<file path="src/rtl/core_link_master_if.sv">
// ---------------------------------------------------------------------------
// core_link_master_if
//   Groups the host-side streams and the core-side word link of
//   core_link_master into one bundle.
//
//   Parameter
//     RX_DEPTH     receive FIFO depth; sets the width of rx_level
//
//   Signals (directions as seen by the master, i.e. core_link_master)
//     tx_word      in   16  upstream word to send
//     tx_valid     in    1  upstream word available
//     tx_ready     out   1  word accepted this cycle
//     rx_word      out  16  head of receive FIFO
//     rx_valid     out   1  receive FIFO not empty
//     rx_ready     in    1  upstream pops on rx_valid & rx_ready
//     link_data    out  16  to core data_in
//     link_valid   out   1  to core data_in_valid
//     link_rdata   in   16  from core data_out
//     link_rvalid  in    1  from core data_out_valid
//     link_done    out   1  to core tx_done
//     rx_overflow  out   1  sticky protocol-violation flag
//     rx_level     out   L  receive FIFO occupancy, L = clog2(RX_DEPTH)+1
//
//   Modports
//     master  core_link_master side
//     slave   host driver / core model side
// ---------------------------------------------------------------------------
interface core_link_master_if #(
  parameter int RX_DEPTH = 4
);
  localparam int LVL_W = $clog2(RX_DEPTH) + 1;

  logic [15:0]      tx_word;
  logic             tx_valid;
  logic             tx_ready;
  logic [15:0]      rx_word;
  logic             rx_valid;
  logic             rx_ready;
  logic [15:0]      link_data;
  logic             link_valid;
  logic [15:0]      link_rdata;
  logic             link_rvalid;
  logic             link_done;
  logic             rx_overflow;
  logic [LVL_W-1:0] rx_level;

  modport master (
    input  tx_word, tx_valid, rx_ready, link_rdata, link_rvalid,
    output tx_ready, rx_word, rx_valid, link_data, link_valid,
           link_done, rx_overflow, rx_level
  );

  modport slave (
    output tx_word, tx_valid, rx_ready, link_rdata, link_rvalid,
    input  tx_ready, rx_word, rx_valid, link_data, link_valid,
           link_done, rx_overflow, rx_level
  );
endinterface

</file>
<file path="src/rtl/core_link_master.sv">
// ---------------------------------------------------------------------------
// core_link_master
//   Host-side partner of the processing core's word link.
//
//   Send path: accepts 16-bit words from an upstream valid/ready stream and
//   presents each one to the core as one clean pulse of link_valid
//   (HOLD_CYCLES high, GAP_CYCLES low), with link_data stable from accept
//   until the next accept.
//
//   Receive path: captures each word on a rising edge of link_rvalid, stores
//   it in a small first-word-fall-through FIFO and answers with a link_done
//   pulse of DONE_CYCLES cycles. When the FIFO is full the word waits in a
//   skid register and link_done is withheld, which stalls the core.
//
//   Ports
//     clk   clock, everything on posedge
//     rst   synchronous reset, active-high
//     bus   core_link_master_if.master (host streams + core link)
//
//   Parameters
//     HOLD_CYCLES  link_valid high time per word (>=1)
//     GAP_CYCLES   link_valid low time after each word (>=1)
//     DONE_CYCLES  link_done high time per captured word (>=1)
//     RX_DEPTH     receive FIFO depth, power of 2, >=2
// ---------------------------------------------------------------------------
module core_link_master #(
  parameter int HOLD_CYCLES = 2,
  parameter int GAP_CYCLES  = 2,
  parameter int DONE_CYCLES = 2,
  parameter int RX_DEPTH    = 4
) (
  input  logic                  clk,
  input  logic                  rst,
  core_link_master_if.master    bus
);

  localparam int PTR_W = $clog2(RX_DEPTH);
  localparam int LVL_W = PTR_W + 1;
  localparam int CNT_W = 16;

  localparam logic [CNT_W-1:0] HOLD_LAST = CNT_W'(HOLD_CYCLES - 1);
  localparam logic [CNT_W-1:0] GAP_LAST  = CNT_W'(GAP_CYCLES - 1);
  localparam logic [CNT_W-1:0] DONE_LAST = CNT_W'(DONE_CYCLES - 1);
  localparam logic [LVL_W-1:0] LVL_FULL  = LVL_W'(RX_DEPTH);

  // -------------------------------------------------------------------------
  // Send FSM
  // -------------------------------------------------------------------------
  typedef enum logic [1:0] {
    S_IDLE,
    S_HOLD,
    S_GAP
  } send_state_t;

  send_state_t      s_state_reg, s_state_next;
  logic [CNT_W-1:0] s_cnt_reg, s_cnt_next;
  logic [15:0]      link_data_reg, link_data_next;
  logic             link_valid_reg, link_valid_next;
  logic             tx_ready_reg, tx_ready_next;

  always_ff @(posedge clk) begin
    if (rst) begin
      s_state_reg    <= S_IDLE;
      s_cnt_reg      <= '0;
      link_data_reg  <= '0;
      link_valid_reg <= 1'b0;
      tx_ready_reg   <= 1'b0;
    end else begin
      s_state_reg    <= s_state_next;
      s_cnt_reg      <= s_cnt_next;
      link_data_reg  <= link_data_next;
      link_valid_reg <= link_valid_next;
      tx_ready_reg   <= tx_ready_next;
    end
  end

  always_comb begin
    s_state_next   = s_state_reg;
    s_cnt_next     = s_cnt_reg;
    link_data_next = link_data_reg;

    unique case (s_state_reg)
      S_IDLE: begin
        // tx_ready_reg is low in the first idle cycle after reset, so the
        // accept test uses the registered ready rather than the state alone.
        if (bus.tx_valid && tx_ready_reg) begin
          link_data_next = bus.tx_word;
          s_cnt_next     = '0;
          s_state_next   = S_HOLD;
        end
      end
      S_HOLD: begin
        if (s_cnt_reg == HOLD_LAST) begin
          s_cnt_next   = '0;
          s_state_next = S_GAP;
        end else begin
          s_cnt_next = s_cnt_reg + 1'b1;
        end
      end
      S_GAP: begin
        if (s_cnt_reg == GAP_LAST) begin
          s_cnt_next   = '0;
          s_state_next = S_IDLE;
        end else begin
          s_cnt_next = s_cnt_reg + 1'b1;
        end
      end
      default: begin
        s_cnt_next   = '0;
        s_state_next = S_IDLE;
      end
    endcase

    // Both outputs are registered copies of the next state, so they change
    // on the same edge as the state they describe.
    link_valid_next = (s_state_next == S_HOLD);
    tx_ready_next   = (s_state_next == S_IDLE);
  end

  // -------------------------------------------------------------------------
  // Receive FIFO (first-word-fall-through)
  // -------------------------------------------------------------------------
  logic [15:0]      mem [RX_DEPTH];
  logic [PTR_W-1:0] wr_ptr_reg, wr_ptr_next;
  logic [PTR_W-1:0] rd_ptr_reg, rd_ptr_next;
  logic [LVL_W-1:0] level_reg, level_next;
  logic             fifo_full;
  logic             fifo_push;
  logic             fifo_pop;
  logic [15:0]      push_data;

  assign fifo_full = (level_reg == LVL_FULL);
  assign fifo_pop  = (level_reg != '0) && bus.rx_ready;

  always_comb begin
    wr_ptr_next = wr_ptr_reg;
    rd_ptr_next = rd_ptr_reg;
    level_next  = level_reg;
    // Pointers are PTR_W bits wide, so the increment wraps modulo RX_DEPTH.
    if (fifo_push) begin
      wr_ptr_next = wr_ptr_reg + 1'b1;
    end
    if (fifo_pop) begin
      rd_ptr_next = rd_ptr_reg + 1'b1;
    end
    if (fifo_push && !fifo_pop) begin
      level_next = level_reg + 1'b1;
    end else if (!fifo_push && fifo_pop) begin
      level_next = level_reg - 1'b1;
    end
  end

  always_ff @(posedge clk) begin
    if (rst) begin
      wr_ptr_reg <= '0;
      rd_ptr_reg <= '0;
      level_reg  <= '0;
    end else begin
      wr_ptr_reg <= wr_ptr_next;
      rd_ptr_reg <= rd_ptr_next;
      level_reg  <= level_next;
    end
  end

  // Storage needs no reset: rx_valid masks every entry until it is written.
  always_ff @(posedge clk) begin
    if (fifo_push) begin
      mem[wr_ptr_reg] <= push_data;
    end
  end

  // -------------------------------------------------------------------------
  // Receive edge detect and FSM
  // -------------------------------------------------------------------------
  typedef enum logic [1:0] {
    R_WAIT,
    R_STALL,
    R_DONE,
    R_GAP
  } recv_state_t;

  recv_state_t      r_state_reg, r_state_next;
  logic [CNT_W-1:0] r_cnt_reg, r_cnt_next;
  logic [15:0]      skid_reg, skid_next;
  logic             rvalid_prev_reg;
  logic             link_done_reg, link_done_next;
  logic             overflow_reg, overflow_next;
  logic             rise;

  // rvalid_prev_reg resets high so a link_rvalid level held across reset is
  // not mistaken for a new word.
  assign rise = bus.link_rvalid && !rvalid_prev_reg;

  always_ff @(posedge clk) begin
    if (rst) begin
      r_state_reg     <= R_WAIT;
      r_cnt_reg       <= '0;
      skid_reg        <= '0;
      rvalid_prev_reg <= 1'b1;
      link_done_reg   <= 1'b0;
      overflow_reg    <= 1'b0;
    end else begin
      r_state_reg     <= r_state_next;
      r_cnt_reg       <= r_cnt_next;
      skid_reg        <= skid_next;
      rvalid_prev_reg <= bus.link_rvalid;
      link_done_reg   <= link_done_next;
      overflow_reg    <= overflow_next;
    end
  end

  always_comb begin
    r_state_next = r_state_reg;
    r_cnt_next   = r_cnt_reg;
    skid_next    = skid_reg;
    fifo_push    = 1'b0;
    push_data    = bus.link_rdata;

    unique case (r_state_reg)
      R_WAIT: begin
        if (rise) begin
          if (!fifo_full) begin
            fifo_push    = 1'b1;
            r_cnt_next   = '0;
            r_state_next = R_DONE;
          end else begin
            skid_next    = bus.link_rdata;
            r_state_next = R_STALL;
          end
        end
      end
      R_STALL: begin
        // fifo_full is the registered level, so a pop lands as free space
        // one cycle later; the push therefore never meets a full FIFO.
        if (!fifo_full) begin
          fifo_push    = 1'b1;
          push_data    = skid_reg;
          r_cnt_next   = '0;
          r_state_next = R_DONE;
        end
      end
      R_DONE: begin
        if (r_cnt_reg == DONE_LAST) begin
          r_cnt_next   = '0;
          r_state_next = R_GAP;
        end else begin
          r_cnt_next = r_cnt_reg + 1'b1;
        end
      end
      R_GAP: begin
        // One low cycle of link_done so the core sees a fresh edge next time.
        r_state_next = R_WAIT;
      end
      default: begin
        r_cnt_next   = '0;
        r_state_next = R_WAIT;
      end
    endcase

    // A word arriving while the previous one is still being acknowledged is
    // dropped; the flag records that the core broke the handshake.
    overflow_next  = overflow_reg || (rise && (r_state_reg != R_WAIT));
    link_done_next = (r_state_next == R_DONE);
  end

  // -------------------------------------------------------------------------
  // Outputs
  // -------------------------------------------------------------------------
  assign bus.tx_ready    = tx_ready_reg;
  assign bus.link_data   = link_data_reg;
  assign bus.link_valid  = link_valid_reg;
  assign bus.link_done   = link_done_reg;
  assign bus.rx_overflow = overflow_reg;
  assign bus.rx_level    = level_reg;
  assign bus.rx_valid    = (level_reg != '0);
  assign bus.rx_word     = mem[rd_ptr_reg];

endmodule

</file>
<file path="src/flat_wrapper.sv">
// flat-port wrapper written by rule: the top's interface ports become plain ports
module core_link_master_flat 
#(
  parameter int HOLD_CYCLES = 2,
  parameter int GAP_CYCLES  = 2,
  parameter int DONE_CYCLES = 2,
  parameter int RX_DEPTH    = 4
)
  (clk, rst, bus_tx_word, bus_tx_valid, bus_rx_ready, bus_link_rdata, bus_link_rvalid, bus_tx_ready, bus_rx_word, bus_rx_valid, bus_link_data, bus_link_valid, bus_link_done, bus_rx_overflow, bus_rx_level);
  core_link_master_if #(.RX_DEPTH(RX_DEPTH)) bus_i ();
  input  logic clk;
  input  logic rst;
  input wire logic [$bits(bus_i.tx_word)-1:0] bus_tx_word;
  input wire logic [$bits(bus_i.tx_valid)-1:0] bus_tx_valid;
  input wire logic [$bits(bus_i.rx_ready)-1:0] bus_rx_ready;
  input wire logic [$bits(bus_i.link_rdata)-1:0] bus_link_rdata;
  input wire logic [$bits(bus_i.link_rvalid)-1:0] bus_link_rvalid;
  output wire logic [$bits(bus_i.tx_ready)-1:0] bus_tx_ready;
  output wire logic [$bits(bus_i.rx_word)-1:0] bus_rx_word;
  output wire logic [$bits(bus_i.rx_valid)-1:0] bus_rx_valid;
  output wire logic [$bits(bus_i.link_data)-1:0] bus_link_data;
  output wire logic [$bits(bus_i.link_valid)-1:0] bus_link_valid;
  output wire logic [$bits(bus_i.link_done)-1:0] bus_link_done;
  output wire logic [$bits(bus_i.rx_overflow)-1:0] bus_rx_overflow;
  output wire logic [$bits(bus_i.rx_level)-1:0] bus_rx_level;
  assign bus_i.tx_word = bus_tx_word;
  assign bus_i.tx_valid = bus_tx_valid;
  assign bus_i.rx_ready = bus_rx_ready;
  assign bus_i.link_rdata = bus_link_rdata;
  assign bus_i.link_rvalid = bus_link_rvalid;
  assign bus_tx_ready = bus_i.tx_ready;
  assign bus_rx_word = bus_i.rx_word;
  assign bus_rx_valid = bus_i.rx_valid;
  assign bus_link_data = bus_i.link_data;
  assign bus_link_valid = bus_i.link_valid;
  assign bus_link_done = bus_i.link_done;
  assign bus_rx_overflow = bus_i.rx_overflow;
  assign bus_rx_level = bus_i.rx_level;
  core_link_master #(.HOLD_CYCLES(HOLD_CYCLES), .GAP_CYCLES(GAP_CYCLES), .DONE_CYCLES(DONE_CYCLES), .RX_DEPTH(RX_DEPTH)) u_core (.clk(clk), .rst(rst), .bus(bus_i));
endmodule
</file>
<file path="config.mk">
export PLATFORM = ihp-sg13g2
export DESIGN_NAME = core_link_master_flat
export DESIGN_NICKNAME = d
export VERILOG_FILES = /design/src/rtl/core_link_master_if.sv /design/src/rtl/core_link_master.sv /design/src/flat_wrapper.sv
export SDC_FILE = /design/constraint.sdc
export NUM_CORES = 1
export LEC_CHECK = 0
export ABC_AREA = 1
export BUFFER_PORTS_ARGS = -buffer_cell sg13g2_buf_1
export CORE_MARGIN = 17
export CORE_UTILIZATION = 58
export DETAILED_ROUTE_END_ITERATION = 16
export PLACE_DENSITY = 0.82
export SLEW_MARGIN = 20
export SYNTH_ARGS = -nofsm -noshare
export SYNTH_HDL_FRONTEND = slang
export SYNTH_SLANG_ARGS = --single-unit
</file>
<file path="constraint.sdc">
create_clock -name clk -period 2.1 [get_ports clk]
set_input_delay 0.42 -clock clk [delete_from_list [all_inputs] [get_ports clk]]
set_output_delay 0.42 -clock clk [all_outputs]
set_load 0.02 [all_outputs]
</file>
=== Word-level counts from Yosys, hierarchy flattened ===
Memory sizes are Yosys's and may differ from the RTL's. A register that Yosys moved wholly into a read port is not among the register bits.
Cells that the tools add are included.

* Add/sub/neg operators: 6
* Muxes and demuxes: 27
* Reduce and logical (&&, ||, !) cells: 21
* Equality and inequality tests: 12

{| class="wikitable"
|+ Operators by type and width
! kind !! count
|-
| two-way mux 16 bit || 7
|-
| case mux 16 bit (3 select lines) || 1
|-
| adder 16 x 1 -> 16 bit, second input constant || 2
|-
| equality test 16 x 1 -> 1 bit, second input constant || 2
|-
| case mux 16 bit (2 select lines) || 1
|-
| two-way mux 2 bit || 9
|-
| equality test 2 bit, second input constant || 4
|-
| case mux 2 bit (4 select lines) || 1
|-
| equality test 2 x 1 -> 1 bit, second input constant || 3
|-
| logical AND 1 bit || 6
|-
| logical NOT 2 bit || 3
|-
| two-way mux 3 bit || 2
|-
| case mux 2 bit (3 select lines) || 1
|-
| AND reduction 2 bit || 3
|-
| nonzero test 3 bit || 2
|-
| adder 2 x 1 -> 2 bit, second input constant || 2
|-
| two-way mux 1 bit || 4
|-
| != test 2 x 1 -> 1 bit, second input constant || 2
|-
| nonzero test 2 bit || 2
|-
| adder 3 x 1 -> 3 bit, second input constant || 1
|-
| equality test 3 bit, second input constant || 1
|-
| logical NOT 1 bit || 3
|-
| subtractor 3 x 1 -> 3 bit, second input constant || 1
|-
| case mux 1 bit (2 select lines) || 1
|-
| 2 further kinds || 2
|}

* Bits of input ports: 37
* Bits in registers: 80
* Memories: 1
* RAM bits: 64
* Output and inout port bits: 40

{| class="wikitable"
|+ Memory list
! name !! depth !! width !! read ports !! clocked after memory_dff !! wr ports !! RTL line !! RTL
|-
| u_core.mem || 4 || 16 || 1 || 1 || 1 || core_link_master.sv:123 || <nowiki>logic [15:0] mem [RX_DEPTH];</nowiki>
|}

=== Depth between registers and ports, before layout ===
Gate-level depths: netlist (run 1).

* Depth after elaboration: 8
* Gate-level depth with buffers: 12

=== Least setup slack after synthesis (run 1) ===
OpenSTA, ideal clock, no wires.

* Path kind: input to register
* Start: input bus_link_rvalid
* End: memory u_core.mem[3][10]
* Stages: 12
* Setup slack: 0.356 ns
* Data arrival time: 1.621 ns
* Required time: 1.978 ns
* Path through: inv_1 nor2_1 nor2b_1 buf_2 or2_1 nand2_1 inv_1 nand2_1 nor2_1 buf_2 buf_2 mux2_1

* Cells in the longest elaborated chain, start to end: 5

{| class="wikitable"
|+ RTL lines
! what !! RTL line !! RTL
|-
| start, declared || flat_wrapper.sv:17 || <nowiki>input wire logic [$bits(bus_i.link_rvalid)-1:0] bus_link_rvalid;</nowiki>
|-
| logical AND 1 bit || core_link_master.sv:192 || <nowiki>assign rise = bus.link_rvalid && !rvalid_prev_reg;</nowiki>
|-
| two-way mux 1 bit || core_link_master.sv:221 || <nowiki>if (rise) begin</nowiki>
|-
| case mux 1 bit (2 select lines) || core_link_master.sv:219 || <nowiki>unique case (r_state_reg)</nowiki>
|-
| two-way mux 1 bit || core_link_master.sv:167 || <nowiki>if (fifo_push) begin</nowiki>
|-
| two-way mux 1 bit (not written as such) || core_link_master.sv:168 || <nowiki>mem[wr_ptr_reg] <= push_data;</nowiki>
|-
| end, declared || core_link_master.sv:123 ||
|}

Every way passes these cells.

==> results of run 1 <==
path summary, 6_finish.rpt:
check                  startpoint                       end  slack [ns]  cells past startpoint
min               bus_tx_word[13]  u_core.bus.link_data[13]        0.22                      3
min reg2reg  u_core.r_cnt_reg[15]      u_core.r_cnt_reg[15]        0.29                      1
max reg2reg   u_core.r_cnt_reg[0]      u_core.r_cnt_reg[15]        0.36                     11
max                     flip-flop           bus_rx_word[12]        0.27                      5
worst max-delay path, stage by stage (launching register included):
cell	delay [ns]
dfrbpq_1	0.25
inv_1	0.21
buf_1	0.19
nand2_1	0.11
a22oi_1	0.13
buf_1	0.15
power groups by stage:
stage | logic (mW) | registers (mW) | clock network, mW
2_1_floorplan | 0.840 | 4.46 | 0
6_report | 1.23 | 4.47 | 3.26
4_1_cts | 1.24 | 4.47 | 3.28
3_3_place_gp | 1.20 | 4.48 | 0
5_1_grt | 1.37 | 4.50 | 3.42
3_5_place_dp | 1.21 | 4.49 | 0
cells in the final DEF, fill, tap and decap left out, types with 6 or more instances in the layout:
cell type	count
buf_8	35
dfrbpq_1	145
nor2b_1	6
nor2_1	63
inv_1	77
nor4_1	7
a21oi_1	96
o21ai_1	62
buf_1	127
nand2_1	66
mux2_1	64
nand3_1	10
a221oi_1	6
nand2b_1	17
a22oi_1	21
buf_16	16
tiehi	145
nor3_1	21
kinds of logic after synthesis:
group,count (synthesis),share of synthesized area
other,1,0.0005822
muxes,64,0.09315
xor gates and xnor gates,1,0.001164
AOI/OAI and AO/OA,187,0.1424
and+or+nand+nor,209,0.1386
buffers and inverters,106,0.05429
DFF,145,0.5698
cell type report:
type | instances | area, um^2 | area share
Sequential cell | 145 | 7103 | 0.4504
Tie cell | 145 | 1052 | 0.06673
Clock buffer | 49 | 1504 | 0.09537
Multi-Input combinational cell | 461 | 4679 | 0.2967
Timing Repair Buffer | 133 | 1005 | 0.06374
Inverter | 63 | 344.7 | 0.02186
Clock inverter | 15 | 81.65 | 0.005177
stage by stage:
step | util | cell area [um^2] | hold WS, ns | std cells
after detailed placement | 0.6768 | 14190 | 0.2797 | 947
after floorplan | - | 13510 | 0.2655 | 857
after global placement | 0.6768 | 14190 | 0.2806 | 947
after global routing | 0.7524 | 15770 | 0.1911 | 1011
after CTS | 0.7524 | 15770 | 0.1922 | 1011
final | 0.7524 | 15770 | 0.2161 | 1011
per-layer routing:
layer / global-route usage / vias to the layer above
Metal1: - / 2980
Metal2: 0.2478 / 2464
Metal3: 0.1335 / 131
Metal4: 0.001367 / 0
Metal5: 0 / -
==> reports/results.tsv, run 1 <==
metric	value	unit
status	finished with violations	
failing checks	fanout limit	
CP Capture Type	output pin	
Ant. Diodes	0	
Post-DP HPWL	15560	um
core area	20960	um^2
CTS Buffer Depth	3	
DRT Pass-1 Iters	5	
crit path DAT	1.41	ns
Die Area	32620	um^2
FILL cells	895	
top cells by count, synth	dfrbpq_1, a21oi_1, nand2_1	
Leak	425.9	nW
Synth Register Bits	145	
gpl congestion	0.4808	
DR vias	5575	
Metal2 wire length	12150	um
crit path kind	reg -> out	
worst hold path class	in -> reg	
final hold vios	0	
initial antenna violation count	0	
crit path launch type	flip-flop	
final setup fails	0	
CTS tree	built	
gr usage total	0.09220	
Worst EP required	1.68	ns
H-tree depth	5	
CTS Buf Count	49	
Clock Latency Late Sink	0.37	ns
DRT antenna net count	0	
Mapped Cells	713	
PwrDens	567.7	nW/um^2
Synth top area share	0.5698	
Detail Route Metal4 WL	800	um
max FFs per register	64	
pre-CTS setup slack	0.1752	ns
Final WS setup	0.2717	ns
setup TNS	0	ns
Area contributors post-synth	dfrbpq_1, mux2_1, a21oi_1	
total clock sinks	145	
CTS hold repair buffers	0	
clock root buffer	buf_8	
part of the power in registers	0.499	
routed wire length	21830	um
register area share after synthesis	0.5698	
synthesized cell area	12470	um^2
Pwr Total	8.954	mW
minimum clock period	1.828	ns
# Max-Cap Violations	0	
Metal3 WL	8880	um
Max Used Layer	Metal4	
worst-margin pin slew	0.3598	ns
max-fanout violation count	1	
# Taps	0	
DIE HEIGHT	180.6	um
fin crit share	0.8706	
Internal	7.052	mW
Fmax achieved	546.9	MHz
CP Max Fanout	8	
Pins Over Slew Limit	0	
maximum VDD drop	5.349	mV
post-synth cell types	29	
Synth Warn #	1	
count leader, synth	dfrbpq_1	
post-CTS sizing	0	
vias in the first global route	5628	
RSZ-0062 raised after global routing	no	
first-pass GRT wire length	35420	um
Boundary Pins	77	
# rows	38	
switching portion of total power	0.2124	
Syn Area/Cell	17.48	um^2
drt initial violations	344	
PortBufs	76	
Post-synth top flop	dfrbpq_1	
total net switching power	1.902	mW
largest net degree at the start of global routing	17	
global route total overflow	0	
clock power share	0.364	
share of cells above drive strength 1	0.06627	
DR vias/cell	5.514	
post-CTS setup repair buffer count	0	
DIE WIDTH	180.6	um
Slew headroom	0.8565	
Clock Skew	0.01333	ns
DR WL/cell	21.60	um
top cell type by total area after synthesis	dfrbpq_1	
initial cell density of the core	0.5948	
Largest Register	u_core.mem	
P&R area growth vs syn	26.50	%
Clock transition at path regs	0.02	ns
Nets	1035	
Comb pwr share	0.137	
DRC errors left	0	
Power figures use the tool's default switching activity.
==> run 2, diff against run 1 <==
==> constraint.sdc (replaced) <==
create_clock -name clk -period 1.8 [get_ports clk]
set_input_delay 0.36 -clock clk [delete_from_list [all_inputs] [get_ports clk]]
set_output_delay 0.36 -clock clk [all_outputs]
set_load 0.02 [all_outputs]
==> run 2 against run 1 <==
Effect of this change:
- first-iteration DRC count up 7.3%
- global-route usage rose by 0.13 points
- cell count rose by 2.8%
- largest cell class unchanged
- flip-flop and latch count is the same
- total power up 17%
- sequential share of layout area decreased by 0.78 points
- clock power up 17%
- highest routed layer unchanged
- register-to-register slack got worse by 0.35 ns
- via count increased by 2.9%
- the flow still finishes with violations (fanout limit)
- wire length up 3.7%
- critical endpoint is now u_core.r_cnt_reg[3]
- critical path type is now reg -> reg
- critical path depth grew 13
- non-clock buffer count grew 28
==> reports/results.tsv, run 2 (synthesized netlist as in run 1, its figures left out) <==
metric	value	unit	change
status	finished with violations		
failing checks	fanout limit		
RSZ-0062 raised after global routing	yes		
Min Hold Slack	0.1514	ns	-0.06468 ns
total net switching power	2.224	mW	+17%
FILL cells	822		-8.2%
fin crit share	0.9923		
crit path DAT	2.01	ns	+0.60 ns
slowest cell on the critical path	dfrbpq_2		
CTS tree	built		
PortBufs	76		unchanged
Metal2 wire length	12470	um	+2.6%
core area	20960	um^2	unchanged
initial cell density of the core	0.5948		unchanged
hold_sp	bus_tx_word[13]		
switching portion of total power	0.2123		about the same
Clock Latency Late Sink	0.37	ns	about the same
routed wire length	22650	um	+3.7%
first-pass GRT wire length	35890	um	+1.3%
DR WL/cell	21.80	um	+0.95%
# Max-Cap Violations	0		unchanged
PwrDens	652.5	nW/um^2	+15%
Nets	1063		+2.7%
cell mode on critical path	buf_1		
Ant. Diodes	0		unchanged
most frequent cells in the layout	tiehi, buf_1, dfrbpq_1		
DRT antenna net count	0		unchanged
DRC errors left	0		unchanged
largest net degree at the start of global routing	17		unchanged
global route total overflow	0		unchanged
clock root buffer	buf_8		
CTS Buffer Depth	3		unchanged
Pins Over Slew Limit	0		unchanged
worst-margin pin slew	0.4034	ns	+0.04361 ns
placed cell areas	14340	um^2	+1.1%
Boundary Pins	77		unchanged
Critical Path, Cell by Cell	nand3_1, buf_1, buf_1, buf_1, buf_1, buf_1, buf_1, buf_1, buf_1, buf_1, buf_1, buf_1, buf_1, buf_1, buf_1, buf_1, buf_1, a221oi_1		
Detail Route Metal4 WL	1082	um	+35%
total clock sinks	145		unchanged
setup TNS	0	ns	unchanged
initial antenna violation count	0		unchanged
DIE HEIGHT	180.6	um	unchanged
share of cells above drive strength 1	0.07700		+0.01073
post-route cell area	16060	um^2	+1.8%
max FFs per register	64		unchanged
Slew headroom	0.8391		-0.01739
CTS Buf Count	49		unchanged
Comb pwr share	0.139		+0.002
worst hold path class	in -> reg		
area of the multi-input gates	4679	um^2	unchanged
gr usage total	0.09354		+0.001339
Die Area	32620	um^2	unchanged
part of the power in registers	0.497		-0.002
# rows	38		unchanged
Metal3 WL	9094	um	+2.4%
launching point of the worst reg2reg path	u_core.r_cnt_reg[0]		
storage element area	7107	um^2	about the same
H-tree depth	5		unchanged
Fmax achieved	559.9	MHz	
Internal	8.252	mW	+17%
Clock transition at path regs	0.03	ns	about the same
DRT Pass-1 Iters	4		-1
Clock Skew	0.008632	ns	-0.004698 ns
max-fanout violation count	1		unchanged
drt initial violations	369		+7.3%
clock power share	0.364		about the same
Hold Path Stages	3		unchanged
DR vias/cell	5.521		+0.12%
CP Max Fanout	6		-2
commonest non-fill, non-tap cell in the layout	tiehi		
DIE WIDTH	180.6	um	unchanged
Largest Register	u_core.mem		
crit path launch type	flip-flop		
Leak	424.7	nW	-0.27%
final hold vios	0		unchanged
gpl congestion	0.4818		+0.21%
vias in the first global route	5783		+2.8%
CP Capture Type	flip-flop		
Reg2Reg Setup Slack	0.01	ns	-0.35 ns
# Taps	0		unchanged
Worst EP required	2.03	ns	+0.35 ns
Hold EP	u_core.bus.link_data[13]		
minimum clock period	1.786	ns	
Pwr Total	10.48	mW	+17%
highest cell delay on the worst timing path	0.21	ns	-0.04 ns
crit path kind	reg -> reg		
reg2reg path depth	18		+7
final core utilization	0.7660		+0.01359
DR vias	5736		+2.9%
P&R area growth vs syn	28.79	%	
Post-DP HPWL	16060	um	+3.2%
R2R Path End	u_core.r_cnt_reg[3]		
maximum VDD drop	6.763	mV	+26%
final setup fails	0		unchanged
run 2: changes by cell type in the layout (fill, tap and decap cells not counted):
cell,delta
buf_1,+17
dfrbpq_2,+2
buf_8,+4
dfrbpq_1,-2
buf_2,+7
run 2: through the flow:
stage	worst slack, ns	std cells
5_1_grt	-0.1436	1039
3_5_place_dp	0.03905	958
2_1_floorplan	0.1164	857
6_report	0.01384	1039
3_3_place_gp	0.06138	958
4_1_cts	0.08205	1022
run 2: area by class of cell:
class / instances / share of cell area
Clock buffer: 49 / 0.09368
Clock inverter: 15 / 0.005085
Inverter: 63 / 0.02147
Multi-Input combinational cell: 461 / 0.2914
Sequential cell: 145 / 0.4426
Tie cell: 145 / 0.06554
Timing Repair Buffer: 161 / 0.08012
run 2: repair_timing:
| action | in CTS | in global routing |
|---|---|---|
| setup endpoints to repair | 0 | 5 |
| setup buffers | 0 | 17 |
| gates resized for setup | 0 | 5 |
| hold buffers | 0 | 0 |
run 2: how the worst max path moves through the flow:
| stage | slack (ns) | endpoint | depth (start not counted) | startpoint |
|---|---|---|---|---|
| 6_report | 0.01 | u_core.r_cnt_reg[3] | 18 | u_core.r_cnt_reg[0] |
| 5_1_grt | -0.14 | u_core.r_cnt_reg[3] | 18 | u_core.r_cnt_reg[0] |
| 4_1_cts | 0.08 | bus_rx_word[12] | 5 | flip-flop |
| 3_5_place_dp | 0.04 | u_core.mem[3][5] | 11 | bus_link_rvalid |
| 3_3_place_gp | 0.06 | u_core.mem[3][4] | 11 | bus_link_rvalid |
| 2_1_floorplan | 0.12 | u_core.mem[3][6] | 12 | bus_link_rvalid |
run 2: power by group through the flow:
stage	clock, mW	sequential, mW	combinational (mW)
after floorplan	0	5.21	0.980
after global placement	0	5.22	1.42
after detailed placement	0	5.24	1.45
after CTS	3.84	5.21	1.46
after global routing	3.99	5.25	1.63
final	3.81	5.21	1.46
run 2: critical path, delay by kind of cell (launching register included):
family	cells	cell delay, ns
AO/OA/AOI/OAI	1	0.13
AND/OR/NAND/NOR	1	0.21
buffers and inverters	16	1.08
flip-flops	1	0.21
run 2: per-layer routing:
| metal | global-route usage | part of all wire | vias to the layer above |
|---|---|---|---|
| Metal5 | 0 | 0 | - |
| Metal4 | 0.002325 | 0.048 | 0 |
| Metal3 | 0.1386 | 0.40 | 186 |
| Metal2 | 0.2464 | 0.55 | 2508 |
| Metal1 | - | - | 3042 |
==> run 3, diff against run 2 <==
--- a/config.mk
+++ b/config.mk
@@ -7,6 +7,7 @@
 export LEC_CHECK = 0
 export ABC_AREA = 1
 export BUFFER_PORTS_ARGS = -buffer_cell sg13g2_buf_1
+export CORE_ASPECT_RATIO = 0.75
 export CORE_MARGIN = 17
 export CORE_UTILIZATION = 58
 export DETAILED_ROUTE_END_ITERATION = 16
==> run 3 against run 2 <==
Effect of this change:
- clock skew rose by 0.0075 ns
- sequential share of layout area rose by 0.57 points
- die area rose by 0.32%
- largest cell class unchanged
- the flow still finishes with violations (fanout limit)
- via count fell by 2.9%
==> reports/results.tsv, run 3 (synthesized netlist as in run 1, its figures left out) <==
metric	value	unit	change
status	finished with violations		
failing checks	fanout limit		
Metal3 WL	10540	um	+16%
Leak	427.3	nW	+0.60%
Cells after DPL	953		-0.52%
maximum VDD drop	8.982	mV	+33%
final hold vios	0		unchanged
CP Max Fanout	8		+2
pre-CTS setup slack	0.04001	ns	+0.0009596 ns
DR vias/cell	5.466		-0.99%
vias in the first global route	5734		-0.85%
Min Hold Slack	0.1562	ns	+0.004728 ns
DR vias	5570		-2.9%
core area	21080	um^2	+0.55%
crit path DAT	1.30	ns	-0.71 ns
Final WS setup	0.1415	ns	+0.1277 ns
CTS hold repair buffers	0		unchanged
# rows	33		-13%
gpl congestion	0.4946		+2.7%
Fmax achieved	603.0	MHz	+7.7%
Clock Latency Late Sink	0.37	ns	about the same
DR WL/cell	22.42	um	+2.8%
Pins Over Slew Limit	0		unchanged
Clock transition at path regs	0.03	ns	about the same
global route total overflow	0		unchanged
Critical Path, Cell by Cell	inv_2, buf_2, buf_4, nand2_1, a22oi_1, buf_1		
Boundary Pins	77		unchanged
Die Area	32720	um^2	+0.32%
CTS Buffer Depth	3		unchanged
Clock Skew	0.01612	ns	+0.007484 ns
initial antenna violation count	0		unchanged
slowest cell on the critical path	dfrbpq_2		
Slew headroom	0.8273		-0.01179
most frequent cells in the layout	tiehi, dfrbpq_1, buf_1		
Pwr Total	10.48	mW	about the same
# Max-Cap Violations	0		unchanged
Largest Register	u_core.mem		
clock root buffer	buf_8		
largest net degree at the start of global routing	17		unchanged
DIE HEIGHT	161.0	um	-11%
CP Buf/Inv Count	4		-12
worst hold path class	in -> reg		
PortBufs	76		unchanged
gr usage total	0.09512		+0.001583
Ant. Diodes	0		unchanged
post-route insts no fill	1019		-1.9%
DRC errors left	0		unchanged
max-fanout violation count	1		unchanged
initial cell density of the core	0.5915		-0.003277
CTS tree	built		
Worst EP required	1.44	ns	-0.59 ns
FILL cells	904		+10%
crit path kind	reg -> out		
P&R area growth vs syn	27.11	%	
commonest non-fill, non-tap cell in the layout	tiehi		
CP Capture Type	output pin		
first-pass GRT wire length	36410	um	+1.4%
Nets	1043		-1.9%
final setup fails	0		unchanged
# Taps	0		unchanged
Post-DP HPWL	16610	um	+3.4%
DIE WIDTH	203.3	um	+13%
Metal2 wire length	12010	um	-3.7%
highest cell delay on the worst timing path	0.24	ns	+0.03 ns
DRT Pass-1 Iters	4		unchanged
fin crit share	0.9214		-0.07094
delay-heaviest family, CP	buffers and inverters		
Detail Route Metal4 WL	294	um	-73%
share of cells above drive strength 1	0.07949		+0.002493
routed wire length	22850	um	+0.87%
minimum clock period	1.658	ns	-0.1277 ns
H-tree depth	5		unchanged
CTS Buf Count	49		unchanged
worst-margin pin slew	0.4330	ns	+0.02955 ns
total clock sinks	145		unchanged
max FFs per register	64		unchanged
drt initial violations	245		-34%
PwrDens	661.4	nW/um^2	+1.4%
DRT antenna net count	0		unchanged
crit path launch type	flip-flop		
==> run 3: cell count changes in the layout (fill, tap and decap cells not counted), moves of 3 or more <==
cell   previous run  this run
buf_4             0         4
buf_2            11        14
buf_8            39        33
buf_1           144       123
==> run 3: per-stage QoR <==
stage / area (um^2) / setup TNS (ns) / util
2_1_floorplan: 13510 / 0 / -
5_1_grt: 15850 / -0.04344 / 0.7519
6_report: 15850 / 0 / 0.7519
3_3_place_gp: 14240 / 0 / 0.6756
3_5_place_dp: 14240 / 0 / 0.6756
4_1_cts: 15830 / 0 / 0.7510
==> run 3: final cells by class <==
cell class | count | area, um^2 | area share
tie | 145 | 1052 | 0.06641
timing repair buffer | 141 | 1078 | 0.06801
sequential | 145 | 7105 | 0.4484
multi-input combinational | 461 | 4679 | 0.2953
clock inverter | 15 | 81.65 | 0.005152
clock buffer | 49 | 1504 | 0.09492
inverter | 63 | 346.6 | 0.02187
==> run 3: report_power, final <==
part	internal [mW]	switching [mW]
Sequential	5.03	0.186
Combinational	0.571	0.907
Clock	2.66	1.14
==> run 3: path summary, 6_finish.rpt <==
kind | from | to | slack, ns | cells past startpoint
max | flip-flop | bus_rx_word[10] | 0.14 | 6
min | bus_tx_word[9] | u_core.bus.link_data[9] | 0.16 | 3
max reg2reg | u_core.r_cnt_reg[0] | u_core.r_cnt_reg[12] | 0.21 | 10
min reg2reg | u_core.r_cnt_reg[6] | u_core.r_cnt_reg[6] | 0.31 | 2
==> run 3: repair_timing <==
action | in CTS | in global routing
endpoints found under the setup margin | 5 | 14
hold endpoints to repair | 0 | 0
pin swaps | 0 | 1
setup buffers | 0 | 2
gates resized for setup | 2 | 2
==> run 3: worst register-to-register path: stages (launching register included) <==
cell and delay [ns]:
dfrbpq_1 0.23, nand3_1 0.14, nor2_2 0.11, nand3_1 0.13
nor2_2 0.10, nand3_1 0.13, nor2_2 0.10, nand3_1 0.12
buf_1 0.11, and2_1 0.08, nor4_1 0.17
==> run 3: per-layer routing <==
metal,global-route usage,up-vias,share of wire
Metal1,-,3004,-
Metal3,0.1581,65,0.46
Metal5,0,-,0
Metal2,0.2305,2501,0.53
Metal4,0.0002749,0,0.013
